Note: the PDK is modified. The flow below ran on ASAP7 with modified .lib files, in which the cells' delays, pin capacitances and power were randomly rescaled. The results are therefore not those of the original ASAP7. The other PDK files (.lef, .gds, wire RC) are unchanged.

--- config.mk ---
export PLATFORM = asap7
export DESIGN_NAME = light_mode_ctrl
export DESIGN_NICKNAME = d
export VERILOG_FILES = /design/src/rtl/light_pkg.sv /design/src/rtl/btn_debounce.sv /design/src/rtl/light_mode_ctrl.sv
export SDC_FILE = /design/constraint.sdc
export NUM_CORES = 1
export LEC_CHECK = 0
export ABC_AREA = 1
export BUFFER_PORTS_ARGS = -buffer_cell BUFx4_ASAP7_75t_R
export CORE_MARGIN = 2.5
export CORE_UTILIZATION = 25
export CORNER = WC
export DETAILED_ROUTE_END_ITERATION = 8
export GPL_TIMING_DRIVEN = 0
export SYNTH_ARGS = -nofsm -noshare
export SYNTH_HDL_FRONTEND = slang
export SYNTH_HIERARCHICAL = 1
export SYNTH_MINIMUM_KEEP_SIZE = 0
export SYNTH_SLANG_ARGS = --single-unit
export WC_NLDM_LIB_FILES = /design/modified/asap7sc7p5t_AO_RVT_SS_nldm_211120.lib /design/modified/asap7sc7p5t_INVBUF_RVT_SS_nldm_220122.lib /design/modified/asap7sc7p5t_OA_RVT_SS_nldm_211120.lib /design/modified/asap7sc7p5t_SIMPLE_RVT_SS_nldm_211120.lib /design/modified/asap7sc7p5t_SEQ_RVT_SS_nldm_220123.lib
--- constraint.sdc ---
# times in ps, capacitances in fF
create_clock -name clk -period 701 [get_ports clk]
set_input_delay 35.05 -clock clk [delete_from_list [all_inputs] [get_ports clk]]
set_output_delay 35.05 -clock clk [all_outputs]
set_load 2 [all_outputs]
--- src/rtl/light_pkg.sv ---
// Shared types and lamp bit positions for the light mode controller.
// Used by light_mode_ctrl, which also honours the LIGHT_MODE_PEND_TIMEOUT_EN macro.
package light_pkg;

  typedef enum logic [1:0] {
    NORMAL      = 2'd0,
    PEND_FLASH  = 2'd1,
    FLASH       = 2'd2,
    PEND_NORMAL = 2'd3
  } mode_state_t;

  localparam int G_A = 0;
  localparam int Y_A = 1;
  localparam int R_A = 2;
  localparam int G_B = 3;
  localparam int Y_B = 4;
  localparam int R_B = 5;

  // Either direction showing yellow is a safe moment to hand over to flashing.
  function automatic logic any_yellow(input logic [5:0] lamps);
    return lamps[Y_A] | lamps[Y_B];
  endfunction

  function automatic logic is_flash_side(input mode_state_t s);
    return (s == FLASH) || (s == PEND_NORMAL);
  endfunction

endpackage

--- src/rtl/btn_debounce.sv ---
// Pushbutton conditioner: 2-flop synchronizer, stability counter and a
// one-cycle press pulse on every accepted 0->1 transition.
module btn_debounce #(
  parameter int DB_CYCLES = 1_000_000
) (
  input  logic clk,
  input  logic reset,
  input  logic btn_raw,
  output logic press
);

  localparam int CW = (DB_CYCLES > 2) ? $clog2(DB_CYCLES) : 1;
  localparam logic [CW-1:0] DB_LAST = CW'(DB_CYCLES - 1);

  logic          sync0;
  logic          sync1;
  logic          level;
  logic [CW-1:0] db_cnt;

  // The counter only runs while the synchronized input disagrees with the
  // accepted level; any agreeing sample restarts the stability window.
  always_ff @(posedge clk or posedge reset) begin
    if (reset) begin
      sync0  <= 1'b0;
      sync1  <= 1'b0;
      level  <= 1'b0;
      db_cnt <= '0;
      press  <= 1'b0;
    end else begin
      sync0 <= btn_raw;
      sync1 <= sync0;
      press <= 1'b0;
      if (sync1 == level) begin
        db_cnt <= '0;
      end else if (db_cnt == DB_LAST) begin
        level  <= sync1;
        db_cnt <= '0;
        press  <= sync1;
      end else begin
        db_cnt <= db_cnt + 1'b1;
      end
    end
  end

endmodule

--- src/rtl/light_mode_ctrl.sv ---
// Mode controller switching a traffic light between its normal sequence and flashing yellow.
// Define LIGHT_MODE_PEND_TIMEOUT_EN to force PEND_FLASH -> FLASH after PEND_MAX ticks.
module light_mode_ctrl
  import light_pkg::*;
#(
  parameter int TICK_DIV  = 50_000_000,
  parameter int DB_CYCLES = 1_000_000,
  parameter int PEND_MAX  = 32
) (
  input  logic       clk,
  input  logic       reset,
  input  logic       btn_raw,
  input  logic [5:0] lamp_in,
  output logic       tick,
  output logic       flash_sel,
  output logic       ctrl_restart,
  output logic       mode_led
);

  localparam int TW = (TICK_DIV > 2) ? $clog2(TICK_DIV) : 1;
  localparam logic [TW-1:0] TICK_LAST = TW'(TICK_DIV - 1);

  logic [TW-1:0] tick_cnt;
  logic          press;
  logic          yellow;
  logic          restart_nxt;
  mode_state_t   state;
  mode_state_t   state_nxt;

  btn_debounce #(
    .DB_CYCLES(DB_CYCLES)
  ) u_btn_debounce (
    .clk    (clk),
    .reset  (reset),
    .btn_raw(btn_raw),
    .press  (press)
  );

  always_ff @(posedge clk or posedge reset) begin
    if (reset) begin
      tick_cnt <= '0;
    end else if (tick_cnt == TICK_LAST) begin
      tick_cnt <= '0;
    end else begin
      tick_cnt <= tick_cnt + 1'b1;
    end
  end

  assign tick   = (tick_cnt == TICK_LAST);
  assign yellow = any_yellow(lamp_in);

`ifdef LIGHT_MODE_PEND_TIMEOUT_EN
  localparam logic [7:0] PEND_LIM = 8'(PEND_MAX);

  logic [7:0] pend_cnt;
  logic [7:0] pend_nxt;
  logic [7:0] pend_inc;

  assign pend_inc = (pend_cnt >= PEND_LIM) ? PEND_LIM : pend_cnt + 8'd1;
`endif

  // A press always wins over a coincident tick, so the tick-driven arms
  // are only reached from the else branch of the press test.
  always_comb begin
    state_nxt   = state;
    restart_nxt = 1'b0;
`ifdef LIGHT_MODE_PEND_TIMEOUT_EN
    pend_nxt    = pend_cnt;
`endif
    case (state)
      NORMAL: begin
        if (press) begin
          state_nxt = PEND_FLASH;
`ifdef LIGHT_MODE_PEND_TIMEOUT_EN
          pend_nxt  = 8'd0;
`endif
        end
      end
      PEND_FLASH: begin
        if (press) begin
          state_nxt = NORMAL;
        end else if (tick) begin
          if (yellow) begin
            state_nxt = FLASH;
          end else begin
`ifdef LIGHT_MODE_PEND_TIMEOUT_EN
            pend_nxt = pend_inc;
            if (pend_inc == PEND_LIM) begin
              state_nxt = FLASH;
            end
`endif
          end
        end
      end
      FLASH: begin
        if (press) begin
          state_nxt = PEND_NORMAL;
`ifdef LIGHT_MODE_PEND_TIMEOUT_EN
          pend_nxt  = 8'd0;
`endif
        end
      end
      PEND_NORMAL: begin
        if (press) begin
          state_nxt = FLASH;
        end else if (tick) begin
          state_nxt   = NORMAL;
          restart_nxt = 1'b1;
        end
      end
      default: state_nxt = NORMAL;
    endcase
  end

  // Outputs are decoded from the next state so they line up with the state register.
  always_ff @(posedge clk or posedge reset) begin
    if (reset) begin
      state        <= NORMAL;
      flash_sel    <= 1'b0;
      mode_led     <= 1'b0;
      ctrl_restart <= 1'b0;
    end else begin
      state        <= state_nxt;
      flash_sel    <= is_flash_side(state_nxt);
      mode_led     <= (state_nxt != NORMAL);
      ctrl_restart <= restart_nxt;
    end
  end

`ifdef LIGHT_MODE_PEND_TIMEOUT_EN
  always_ff @(posedge clk or posedge reset) begin
    if (reset) begin
      pend_cnt <= 8'd0;
    end else begin
      pend_cnt <= pend_nxt;
    end
  end
`endif

endmodule
--- asap7_excerpts/config.mk ---
# Some lines of asap7/config.mk
# The design's config.mk overrides what is set with ?=.
export DONT_USE_CELLS          = *x1p*_ASAP7* *xp*_ASAP7*
export DONT_USE_CELLS          += SDF* ICG*
export PLACE_DENSITY ?= 0.60
export MIN_ROUTING_LAYER       ?= M2
export MIN_CLK_ROUTING_LAYER   ?= M4
export MAX_ROUTING_LAYER       ?= M7
--- asap7_excerpts/tech.lef ---
# Some lines of asap7/lef/asap7_tech_1x_201209.lef
LAYER M1
  TYPE ROUTING ;
  DIRECTION VERTICAL ;
  PITCH 0.036 ;
  WIDTH 0.018 ;
END M1
LAYER M2
  TYPE ROUTING ;
  DIRECTION HORIZONTAL ;
  WIDTH 0.018 ;
  PITCH 0.045 0.036 ;
END M2
LAYER M3
  TYPE ROUTING ;
  DIRECTION VERTICAL ;
  PITCH 0.036 ;
  WIDTH 0.018 ;
END M3
LAYER M4
  TYPE ROUTING ;
  DIRECTION HORIZONTAL ;
  PITCH 0.048 ;
  WIDTH 0.024 ;
END M4
LAYER M5
  TYPE ROUTING ;
  DIRECTION VERTICAL ;
  PITCH 0.048 ;
  WIDTH 0.024 ;
END M5
LAYER M6
  TYPE ROUTING ;
  DIRECTION HORIZONTAL ;
  PITCH 0.064 ;
  WIDTH 0.032 ;
END M6
LAYER M7
  TYPE ROUTING ;
  DIRECTION VERTICAL ;
  PITCH 0.064 ;
  WIDTH 0.032 ;
  TYPE ROUTING ;
  DIRECTION VERTICAL ;
END M7
# Some lines of asap7/lef/asap7sc7p5t_28_R_1x_220121a.lef
SITE asap7sc7p5t
  CLASS CORE ;
  SIZE 0.054 BY 0.270 ;
END asap7sc7p5t
--- asap7_excerpts/setRC.tcl ---
# Some lines of asap7/setRC.tcl
# kohm/um and fF/um, for estimates until the routed wires are extracted.
set_layer_rc -layer M2 -resistance 4.62311E-02 -capacitance 1.84542E-01
set_layer_rc -layer M3 -resistance 3.63251E-02 -capacitance 1.53955E-01
set_layer_rc -layer M4 -resistance 2.03083E-02 -capacitance 1.89434E-01
set_layer_rc -layer M5 -resistance 1.93005E-02 -capacitance 1.71593E-01
set_layer_rc -layer M6 -resistance 1.18619E-02 -capacitance 1.76146E-01
set_layer_rc -layer M7 -resistance 1.25311E-02 -capacitance 1.47030E-01
set_wire_rc -signal -resistance 3.23151E-02 -capacitance 1.73323E-01
set_wire_rc -clock -resistance 5.13971E-02 -capacitance 1.44549E-01
--- asap7_excerpts/modified/cells.lib ---
/* modified .lib (not the original values) */
/* An excerpt, not the whole library; the values are the modified ones that the flow read. Cells:
   for some kinds of gate, the type with the most total area after synthesis. Some cells of the
   worst setup path after synthesis are included. Delay tables are given for some arcs of that path,
   cut to the rows and columns near its slews and loads. Further tables are examples, with their
   first few index points only. Units and nominal conditions, the same in each file, are given once.
   Everything else is left out. */
/* /design/modified/asap7sc7p5t_AO_RVT_SS_nldm_211120.lib (modified) */
library (asap7sc7p5t_AO_RVT_SS_nldm_211120) {
  delay_model : table_lookup;
  capacitive_load_unit (1,ff);
  leakage_power_unit : "1pW";
  time_unit : "1ps";
  voltage_unit : "1V";
  nom_voltage : 0.63;
  lu_table_template (delay_template_7x7_x1) {
    variable_1 : input_net_transition;
    variable_2 : total_output_net_capacitance;
  }
  cell (AOI21x1_ASAP7_75t_R) {
    area : 0.11664;
    leakage_power () {
      value : 2514.19;
    }
    pin (Y) {
      direction : output;
      function : "(!A1 * !B) + (!A2 * !B)";
      max_capacitance : 23.04;
      timing () {
        related_pin : "A1";
        timing_sense : negative_unate;
        timing_type : combinational;
        cell_rise (delay_template_7x7_x1) {
          index_1 ("5, 10");
          index_2 ("0.36, 0.72");
          values ( \
            "17.3441, 20.8839", \
            "19.0561, 22.6217" \
          );
        }
      }
    }
    pin (A1) {
      direction : input;
      capacitance : 0.82356;
    }
    pin (A2) {
      direction : input;
      capacitance : 0.708282;
    }
    pin (B) {
      direction : input;
      capacitance : 0.85308;
    }
  }
}
/* /design/modified/asap7sc7p5t_INVBUF_RVT_SS_nldm_220122.lib (modified) */
library (asap7sc7p5t_INVBUF_RVT_SS_nldm_211120) {
  lu_table_template (delay_template_7x7_x1) {
    variable_1 : input_net_transition;
    variable_2 : total_output_net_capacitance;
  }
  cell (BUFx2_ASAP7_75t_R) {
    area : 0.0729;
    leakage_power () {
      value : 2942;
    }
    pin (Y) {
      direction : output;
      function : "A";
      max_capacitance : 92.16;
    }
    pin (A) {
      direction : input;
      capacitance : 0.359615;
    }
  }
  cell (BUFx3_ASAP7_75t_R) {
    area : 0.08748;
    pin (Y) {
      direction : output;
      function : "A";
      max_capacitance : 92.16;
      timing () {
        related_pin : "A";
        timing_sense : positive_unate;
        timing_type : combinational;
        cell_rise (delay_template_7x7_x1) {
          index_1 ("20, 40");
          index_2 ("1.44, 2.88");
          values ( \
            "30.1288, 34.2736", \
            "37.5719, 41.7644" \
          );
        }
      }
    }
    pin (A) {
      direction : input;
      capacitance : 0.417272;
    }
  }
  cell (INVx1_ASAP7_75t_R) {
    area : 0.04374;
    leakage_power () {
      value : 1124.38;
    }
    pin (Y) {
      direction : output;
      function : "!A";
      max_capacitance : 46.08;
    }
    pin (A) {
      direction : input;
      capacitance : 0.474588;
    }
  }
  cell (INVx2_ASAP7_75t_R) {
    area : 0.05832;
    pin (Y) {
      direction : output;
      function : "!A";
      max_capacitance : 92.16;
      timing () {
        related_pin : "A";
        timing_sense : negative_unate;
        timing_type : combinational;
        cell_rise (delay_template_7x7_x1) {
          index_1 ("20, 40, 80");
          index_2 ("1.44, 2.88, 5.76");
          values ( \
            "17.4603, 23.4603, 34.6891", \
            "23.1156, 31.5119, 43.759", \
            "30.5371, 42.1695, 59.4149" \
          );
        }
      }
    }
    pin (A) {
      direction : input;
      capacitance : 0.909675;
    }
  }
}
/* /design/modified/asap7sc7p5t_OA_RVT_SS_nldm_211120.lib (modified) */
library (asap7sc7p5t_OA_RVT_SS_nldm_211120) {
  lu_table_template (delay_template_7x7_x1) {
    variable_1 : input_net_transition;
    variable_2 : total_output_net_capacitance;
  }
  cell (OAI21x1_ASAP7_75t_R) {
    area : 0.11664;
    leakage_power () {
      value : 3780.24;
    }
    pin (Y) {
      direction : output;
      function : "(!A1 * !A2) + (!B)";
      max_capacitance : 46.08;
      timing () {
        related_pin : "A1";
        timing_sense : negative_unate;
        timing_type : combinational;
        cell_rise (delay_template_7x7_x1) {
          index_1 ("5, 10, 20");
          index_2 ("0.72, 1.44");
          values ( \
            "22.6682, 29.6824", \
            "24.7843, 31.7653", \
            "29.3226, 36.3211" \
          );
        }
      }
    }
    pin (A1) {
      direction : input;
      capacitance : 0.874004;
    }
    pin (A2) {
      direction : input;
      capacitance : 0.743212;
    }
    pin (B) {
      direction : input;
      capacitance : 0.992426;
    }
  }
}
/* /design/modified/asap7sc7p5t_SIMPLE_RVT_SS_nldm_211120.lib (modified) */
library (asap7sc7p5t_SIMPLE_RVT_SS_nldm_211120) {
  lu_table_template (delay_template_7x7_x1) {
    variable_1 : input_net_transition;
    variable_2 : total_output_net_capacitance;
  }
  power_lut_template (power_template_7x7_x1) {
    variable_1 : input_transition_time;
    variable_2 : total_output_net_capacitance;
  }
  cell (AND3x1_ASAP7_75t_R) {
    area : 0.08748;
    leakage_power () {
      value : 2442.64;
    }
    pin (Y) {
      direction : output;
      function : "(A * B * C)";
      max_capacitance : 46.08;
      timing () {
        related_pin : "B";
        timing_sense : positive_unate;
        timing_type : combinational;
        cell_rise (delay_template_7x7_x1) {
          index_1 ("20, 40, 80");
          index_2 ("0.72, 1.44, 2.88");
          values ( \
            "68.3714, 79.1221, 97.8885", \
            "77.0049, 87.6973, 106.434", \
            "90.9935, 102.137, 121.306" \
          );
        }
      }
    }
    pin (A) {
      direction : input;
      capacitance : 0.406014;
    }
    pin (B) {
      direction : input;
      capacitance : 0.378238;
    }
    pin (C) {
      direction : input;
      capacitance : 0.377654;
    }
  }
  cell (NAND2x1_ASAP7_75t_R) {
    area : 0.08748;
    leakage_power () {
      value : 1723.63;
    }
    pin (Y) {
      direction : output;
      function : "(!A) + (!B)";
      max_capacitance : 46.08;
      internal_power () {
        related_pin : "B";
        rise_power (power_template_7x7_x1) {
          index_1 ("5, 10, 20");
          index_2 ("0.72, 1.44, 2.88");
          values ( \
            "0.184252, 0.190016, 0.194208", \
            "0.176685, 0.183901, 0.188899", \
            "0.170809, 0.174702, 0.181988" \
          );
        }
      }
    }
    pin (A) {
      direction : input;
      capacitance : 0.91565;
    }
    pin (B) {
      direction : input;
      capacitance : 0.9152;
    }
  }
  cell (NAND2x2_ASAP7_75t_R) {
    area : 0.1458;
    pin (Y) {
      direction : output;
      function : "(!A) + (!B)";
      max_capacitance : 92.16;
      timing () {
        related_pin : "A";
        timing_sense : negative_unate;
        timing_type : combinational;
        cell_rise (delay_template_7x7_x1) {
          index_1 ("40, 80");
          index_2 ("2.88, 5.76");
          values ( \
            "45.4012, 58.8508", \
            "61.256, 78.5823" \
          );
        }
      }
    }
    pin (A) {
      direction : input;
      capacitance : 1.77331;
    }
    pin (B) {
      direction : input;
      capacitance : 1.89184;
    }
  }
  cell (NOR2x1_ASAP7_75t_R) {
    area : 0.08748;
    leakage_power () {
      value : 2759.16;
    }
    pin (Y) {
      direction : output;
      function : "(!A * !B)";
      max_capacitance : 46.08;
      internal_power () {
        related_pin : "B";
        rise_power (power_template_7x7_x1) {
          index_1 ("5, 10, 20");
          index_2 ("0.72, 1.44");
          values ( \
            "0.161157, 0.163502", \
            "0.156836, 0.159649", \
            "0.15335, 0.155639" \
          );
        }
      }
    }
    pin (A) {
      direction : input;
      capacitance : 0.996617;
    }
    pin (B) {
      direction : input;
      capacitance : 1.01299;
    }
  }
  cell (NOR2x2_ASAP7_75t_R) {
    area : 0.1458;
    pin (Y) {
      direction : output;
      function : "(!A * !B)";
      max_capacitance : 92.16;
      timing () {
        related_pin : "B";
        timing_sense : negative_unate;
        timing_type : combinational;
        cell_fall (delay_template_7x7_x1) {
          index_1 ("20, 40, 80");
          index_2 ("1.44, 2.88, 5.76");
          values ( \
            "22.1675, 27.5825, 37.7097", \
            "29.4849, 36.9065, 48.4209", \
            "39.854, 50.2152, 66.1196" \
          );
        }
      }
    }
    pin (A) {
      direction : input;
      capacitance : 1.91874;
    }
    pin (B) {
      direction : input;
      capacitance : 2.04285;
    }
  }
  cell (OR2x6_ASAP7_75t_R) {
    area : 0.17496;
    pin (Y) {
      direction : output;
      function : "(A) + (B)";
      max_capacitance : 184.32;
      timing () {
        related_pin : "B";
        timing_sense : positive_unate;
        timing_type : combinational;
        cell_rise (delay_template_7x7_x1) {
          index_1 ("20, 40, 80");
          index_2 ("2.88, 5.76");
          values ( \
            "39.0351, 44.0868", \
            "47.7725, 52.5813", \
            "62.2502, 67.3184" \
          );
        }
      }
    }
    pin (A) {
      direction : input;
      capacitance : 0.977847;
    }
    pin (B) {
      direction : input;
      capacitance : 0.963111;
    }
  }
  cell (OR3x1_ASAP7_75t_R) {
    area : 0.08748;
    leakage_power () {
      value : 1466.12;
    }
    pin (Y) {
      direction : output;
      function : "(A) + (B) + (C)";
      max_capacitance : 46.08;
    }
    pin (A) {
      direction : input;
      capacitance : 0.565654;
    }
    pin (B) {
      direction : input;
      capacitance : 0.52623;
    }
    pin (C) {
      direction : input;
      capacitance : 0.526767;
    }
  }
  cell (TIEHIx1_ASAP7_75t_R) {
    area : 0.04374;
    leakage_power () {
      value : 1.76049;
    }
    pin (H) {
      direction : output;
      function : "1";
    }
  }
  cell (XOR2x2_ASAP7_75t_R) {
    area : 0.16038;
    leakage_power () {
      value : 4278.99;
    }
    pin (Y) {
      direction : output;
      function : "(A * !B) + (!A * B)";
      max_capacitance : 92.16;
      timing () {
        related_pin : "A";
        timing_sense : positive_unate;
        timing_type : combinational;
        when : "!B";
        cell_rise (delay_template_7x7_x1) {
          index_1 ("5, 10, 20");
          index_2 ("1.44, 2.88, 5.76");
          values ( \
            "34.9883, 41.4554, 52.5981", \
            "36.5311, 42.9843, 54.1191", \
            "39.1888, 45.6418, 56.7586" \
          );
        }
      }
    }
    pin (A) {
      direction : input;
      capacitance : 0.618496;
    }
    pin (B) {
      direction : input;
      capacitance : 0.657844;
    }
  }
}
/* /design/modified/asap7sc7p5t_SEQ_RVT_SS_nldm_220123.lib (modified) */
library (asap7sc7p5t_SEQ_RVT_SS_nldm_220123) {
  lu_table_template (delay_template_7x7) {
    variable_1 : input_net_transition;
    variable_2 : total_output_net_capacitance;
  }
  power_lut_template (passive_power_template_7x1) {
    variable_1 : input_transition_time;
  }
  cell (DFFASRHQNx1_ASAP7_75t_R) {
    area : 0.37908;
    leakage_power () {
      value : 6086.67;
    }
    pin (QN) {
      direction : output;
      function : "IQN";
      max_capacitance : 46.08;
      timing () {
        related_pin : "CLK";
        timing_sense : non_unate;
        timing_type : rising_edge;
        cell_rise (delay_template_7x7) {
          index_1 ("5, 10");
          index_2 ("1.44, 2.88");
          values ( \
            "85.2127, 98.9649", \
            "87.1066, 100.855" \
          );
        }
      }
    }
    pin (CLK) {
      direction : input;
      capacitance : 0.303787;
      internal_power () {
        when : "(!D * !RESETN * !SETN * !QN)";
        rise_power (passive_power_template_7x1) {
          index_1 ("5, 10");
          values ( \
            "0.222881, 0.221231" \
          );
        }
      }
    }
    pin (D) {
      direction : input;
      capacitance : 0.369468;
    }
    pin (RESETN) {
      direction : input;
      capacitance : 0.492817;
    }
    pin (SETN) {
      direction : input;
      capacitance : 0.718487;
    }
    ff (IQN,IQNN) {
      clear : "!SETN";
      clocked_on : "CLK";
      next_state : "!D";
      preset : "!RESETN";
    }
  }
}
Results with the modified .lib:
=== After elaboration in Yosys (flattened, before gate mapping) ===
Index checks and enable logic that the tools add are counted.

* Register bits after elaboration: 55
* Output and inout bits: 4
* Word-level logic and storage cells: 42

* Add/subtract/negate cells: 2
* Equal/unequal tests: 8
* Multiplexer cells: 16
* Bitwise operators: 2
* Reduce and logical (&&, ||, !) cells: 4

{| class="wikitable"
|+ Operators by type and width
! operator !! count
|-
| $mux W20 || 2
|-
| $add A26 B1 Y26 const B || 1
|-
| $eq A26 B26 Y1 const B || 1
|-
| $mux W26 || 1
|-
| $add A20 B1 Y20 const B || 1
|-
| $eq A20 B20 Y1 const B || 1
|-
| $mux W2 || 7
|-
| $eq A2 B2 Y1 const B || 4
|-
| $pmux W2 S4 || 1
|-
| $mux W1 || 5
|-
| $eq A2 B1 Y1 const B || 1
|-
| $logic_not A2 Y1 || 1
|-
| $reduce_and A2 Y1 || 1
|-
| $reduce_bool A2 Y1 || 1
|-
| $eq A1 B1 Y1 || 1
|-
| $logic_or A1 B1 Y1 || 1
|-
| $not A1 Y1 || 1
|-
| $or A1 B1 Y1 || 1
|}

=== Longest topological paths before layout ===
* Depth after elaboration: 7
* Depth in mapped cells: 10

=== Cells and area by module ===
The synthesis kept the hierarchy.

{| class="wikitable"
|+ Modules (own cells, without submodules)
! module !! instances !! cells an instance !! area each (um2) !! sequential area each (um2)
|-
| light_mode_ctrl || 1 || 202 || 28.970 || 11.372
|-
| btn_debounce || 1 || 176 || 22.964 || 9.098
|}

=== Worst setup path before layout ===
Ideal clock, no wire load.

* Path type: flip-flop to flip-flop
* Start: register tick_cnt[0]
* End: register tick_cnt[19]
* Arrival time: 504.5 ps
* Slack: 162.5 ps
* Stages on the path, launching flop included: 10
* Path buffers: 1
* Path through: DFFASRHQNx1 -> NOR2x2 -> NAND2x2 -> OR2x6 -> NOR2x2 -> NAND2x2 -> NOR2x2 -> INVx2 -> AND3x1 -> BUFx3

* Longest elaborated chain between the ends: 2

{| class="wikitable"
|+ RTL lines
! item !! line !! text
|-
| start, declared || light_mode_ctrl.sv:23 || <nowiki>logic [TW-1:0] tick_cnt;</nowiki>
|-
| start signal, assigned || light_mode_ctrl.sv:45 || <nowiki>tick_cnt <= tick_cnt + 1'b1;</nowiki>
|-
| $add A26 B1 Y26 or $eq A26 B26 Y1 (tied branches) || light_mode_ctrl.sv:45, light_mode_ctrl.sv:42 ||
|-
| $mux W26 (*) || light_mode_ctrl.sv:42 || <nowiki>end else if (tick_cnt == TICK_LAST) begin</nowiki>
|}

Every way passes the cells marked *; elsewhere a longest branch is shown, timed or not.
A chain may end at the register's enable or synchronous reset.

=== Final worst setup path ===
* Start: register tick_cnt[17]
* End: output tick

* Longest elaborated chain between the ends: 1

{| class="wikitable"
|+ RTL lines
! item !! line !! text
|-
| $eq A26 B26 Y1 || light_mode_ctrl.sv:49 || <nowiki>assign tick = (tick_cnt == TICK_LAST);</nowiki>
|-
| end, declared || light_mode_ctrl.sv:14 || <nowiki>output logic tick,</nowiki>
|}

Every way passes these cells.

=== Use of the excerpt's cells after synthesis ===
{| class="wikitable"
|+ Cells by type
! cell type !! count !! area (um2)
|-
| DFFASRHQNx1 || 54 || 20.470
|-
| NAND2x1 || 52 || 4.549
|-
| NOR2x1 || 42 || 3.674
|-
| INVx1 || 54 || 2.362
|-
| OAI21x1 || 18 || 2.100
|-
| XOR2x2 || 13 || 2.085
|-
| AOI21x1 || 17 || 1.983
|-
| NOR2x2 || 9 || 1.312
|-
| AND3x1 || 14 || 1.225
|-
| OR3x1 || 12 || 1.050
|-
| NAND2x2 || 7 || 1.021
|-
| BUFx2 || 13 || 0.948
|-
| BUFx3 || 10 || 0.875
|-
| OR2x6 || 2 || 0.350
|-
| INVx2 || 5 || 0.292
|-
| TIEHIx1 || 2 || 0.087
|-
| types not in the excerpt (13) || 54 || 7.552
|-
| total || 378 || 51.934
|}

=== Slew, load and delay along the worst setup path after synthesis ===
Ideal clock, no wire load.

* Path type: flip-flop to flip-flop
* Launch clock arrival: 0.0 ps

{| class="wikitable"
|+ Arcs
! cell type !! pins !! edges !! input slew (ps) !! fanout !! output load (fF) !! cell delay (ps) !! output arrival (ps)
|-
| DFFASRHQNx1 || CLK to QN || rise to rise || 0.0 || 3 || 2.81 || 96.4 || 96.4
|-
| NOR2x2 || A to Y || rise to fall || 62.3 || 3 || 3.25 || 50.0 || 146.4
|-
| NAND2x2 || A to Y || fall to rise || 50.2 || 6 || 4.36 || 56.9 || 203.3
|-
| OR2x6 || B to Y || rise to rise || 68.1 || 3 || 3.52 || 59.1 || 262.3
|-
| NOR2x2 || B to Y || rise to fall || 22.6 || 3 || 3.42 || 30.7 || 293.1
|-
| NAND2x2 || B to Y || fall to rise || 42.2 || 4 || 4.27 || 49.0 || 342.1
|-
| NOR2x2 || B to Y || rise to fall || 65.6 || 2 || 1.82 || 38.6 || 380.7
|-
| INVx2 || A to Y || fall to rise || 37.4 || 3 || 1.83 || 24.6 || 405.3
|-
| AND3x1 || B to Y || rise to rise || 28.4 || 1 || 0.42 || 67.5 || 472.7
|-
| BUFx3 || A to Y || rise to rise || 32.8 || 1 || 0.37 || 31.8 || 504.5
|}

* Arrival time: 504.5 ps
* Required time: 667.1 ps
* Slack: 162.5 ps

Results with the modified .lib:
==> impl_results.md <==
- Fin crit period: 634 ps
- H-tree levels: 2
- Setup TNS Final: 0 ps
- Fmax: 1.58 GHz
- Clock sink count: 54
- Tot Pwr: 0.0952 mW
- Share of layout cells above drive strength 1: 23.2%
- Worst Path Class, Setup: flop to output port
- Skew final: ~5.3 ps
- Final WS setup: 66.6 ps
- Largest net degree at the start of global routing: 25
- Cell count after synthesis: 378
- # rows: 52
- CTS Root Cell: BUFx4
- Outcome: finished, final reports clean
- Placed Cells: about 540
- Fin. max-slew vios: 0
- Ports: 13
- Die area: roughly 380 um2
- RD Place Congestion: 0.521
- Gr usage total: 2.61%
- Minimum hold slack: about 11 ps
- Die width: 19.4 um
- Post-route insts no fill: 556
- Prevailing post-synth register cell: DFFASRHQNx1
- Yosys Warn Count: 33
- ANT cells: 0
- Post-Syn Area: roughly 52 um2
- Worst-path fanout max: 10
- CTS tree: built
- Cts bufs inserted: 5
- Fillers: 919
- Synth Register Bits: 54
- Vias in the first global route: 2935
- Worst Setup End Kind: output port
- Maximum VDD drop: 0.000634 V
- Worst-path clk slew: 43 ps
- First-pass GRT wire length: about 1300 um
- Least-Margin Pin Slew: 222 ps
- DIE HEIGHT: roughly 19 um
- Cell Pwr Density: 1590 mW/mm2
- Via count: between 3000 and 4000
- Final core utilization: 29.6%
- DR iter-0 viols: 62
- Final setup violation count: 0
- DRC: 0
- Crit path DAT: between 500 and 600 ps
- Port Buf Inserts: 8
- CP Cell Sequence: INVx2, NAND2x1, NOR2x1, NAND2x2, NOR2x2, NAND3x2, INVx1, BUFx4
- Layout Nets: 460
- Post-Layout Inst Area: 59.7 um2
- Post-CTS sizing: 0
- DP Wirelength: between 600 and 700 um
- RSZ-0062 raised after global routing: no
- Sequential fraction of the synthesis area: 39.4%
- Worst Hold Class: primary input to flop
- Synth unique cells: 29
- Largest stage delay, worst path: 124 ps
- Dpl ws: 112 ps
- DP Area: 58.3 um2
- Largest cells by area after synthesis: DFFASRHQNx1, NAND2x1, NOR2x1, INVx1, OAI21x1
- Synth top cells by count: DFFASRHQNx1, INVx1, NAND2x1
- WP data required: 666 ps
- Post-synth ARST share: 100%
- Area Overhead vs Synth: 15.0%
- Final Cycle Share: 90.5%
- Max-cap violations: 0
- Worst-Skew Late Latency: 90 ps
- Gr ovfl total: 0
- Post-DRT Antenna Nets: 0
- Core ar.: between 200 and 250 um2
- Clock buffer depth: 2
- Worst Setup Start Kind: flop
- WL final: 788 um
- Avg Inst Size Synth: about 0.14 um2
- Initial core utilization: 25.8%
- DR WL/cell: 1.42 um
- CP max-delay cell: DFFASRHQNx1
- Area leader, netlist: DFFASRHQNx1
- Drt pass-1 iters: 3
- Slew margin rel.: 30.5%
- Vias/cell: 5.46
- Final hold violation count: 0
- Leakage power: 976 nW
- Post-synth top area share: between 30% and 40%
==> metal layers <==
| layer | routed length [um] | up-vias | GRT usage [%] |
|---|---|---|---|
| M7 | 0 | - | 0 |
| M5 | 15 | 0 | 0.615 |
| M4 | 37 | 11 | 0.773 |
| M1 | - | 1239 | - |
| M3 | 407 | 73 | 5.53 |
| M2 | 327 | 1711 | 5.64 |
| M6 | 0 | 0 | 0 |
==> power breakdown <==
part,internal [mW],switching (mW)
combinational,0.00284,0.00368
clock,0.0259,0.0181
sequential,0.0432,0.000451
==> path summary, 6_finish.rpt <==
check	start	to	slack, ps	cells past startpoint
worst max-delay path	tick_cnt[17]$_DFF_PP0_	tick	67	8
worst min register to register	u_btn_debounce/sync0$_DFF_PP0_	u_btn_debounce/sync1$_DFF_PP0_	71	1
min in group asynchronous	reset	u_btn_debounce/db_cnt[15]$_DFF_PP0_	31	4
worst max register to register	tick_cnt[17]$_DFF_PP0_	tick_cnt[7]$_DFF_PP0_	113	8
worst min-delay path	btn_raw	u_btn_debounce/sync0$_DFF_PP0_	11	3
max in group asynchronous	reset	tick_cnt[25]$_DFF_PP0_	576	5
==> layout by cell type (no fill, tap or decap), types with 13 or more instances in the layout <==
master / instances
DFFASRHQNx1: 54
TIEHIx1: 54
INVx1: 52
NAND2x1: 52
NOR2x1: 42
OAI21x1: 18
BUFx2: 18
AOI21x1: 17
AND3x1: 14
NOR3x1: 13
XOR2x2: 13
BUFx4: 13
==> repair_timing <==
item,4_1_cts,5_1_grt
hold buffers,3,1
setup buffers,0,0
endpoints found under the hold margin,14,1
==> logic make-up (layout without fill, tap and decap cells) <==
kind of cell	count (synthesis)	after routing	share of synthesized area, %
compound gates	40	40	8.82
buf+inv	88	110	10.1
flops	54	54	39.4
xor+xnor	15	15	4.63
other cells	2	54	0.168
simple gates	179	179	36.8
==> state kept, by name, summed over array words and instances, names as in the netlist <==
signal	count
u_btn_debounce/sync0	1
u_btn_debounce/sync1	1
ctrl_restart	1
mode_led	1
u_btn_debounce/level	1
u_btn_debounce/db_cnt	20
state	1
u_btn_debounce/press	1
tick_cnt	26
flash_sel	1
==> layout make-up <==
class / instances / area [um2] / area share (%)
repair buffers: 14 / 1.52 / 2.54
tie cells: 54 / 2.36 / 3.96
clock buffers: 7 / 0.846 / 1.42
well taps: 104 / 3.03 / 5.08
multi-input cells: 234 / 26.1 / 43.7
plain buffers: 29 / 2.61 / 4.37
inverters: 59 / 2.68 / 4.49
clock inverters: 1 / 0.0729 / 0.122
flip-flops and latches: 54 / 20.5 / 34.3
==> critical path: cells and delay by family (launching register included) <==
family | cells | cell delay [ps]
AND/OR/NAND/NOR | 5 | 251
buffers and inverters | 3 | 132
flip-flops | 1 | 124
Power figures use the tool's default switching activity.
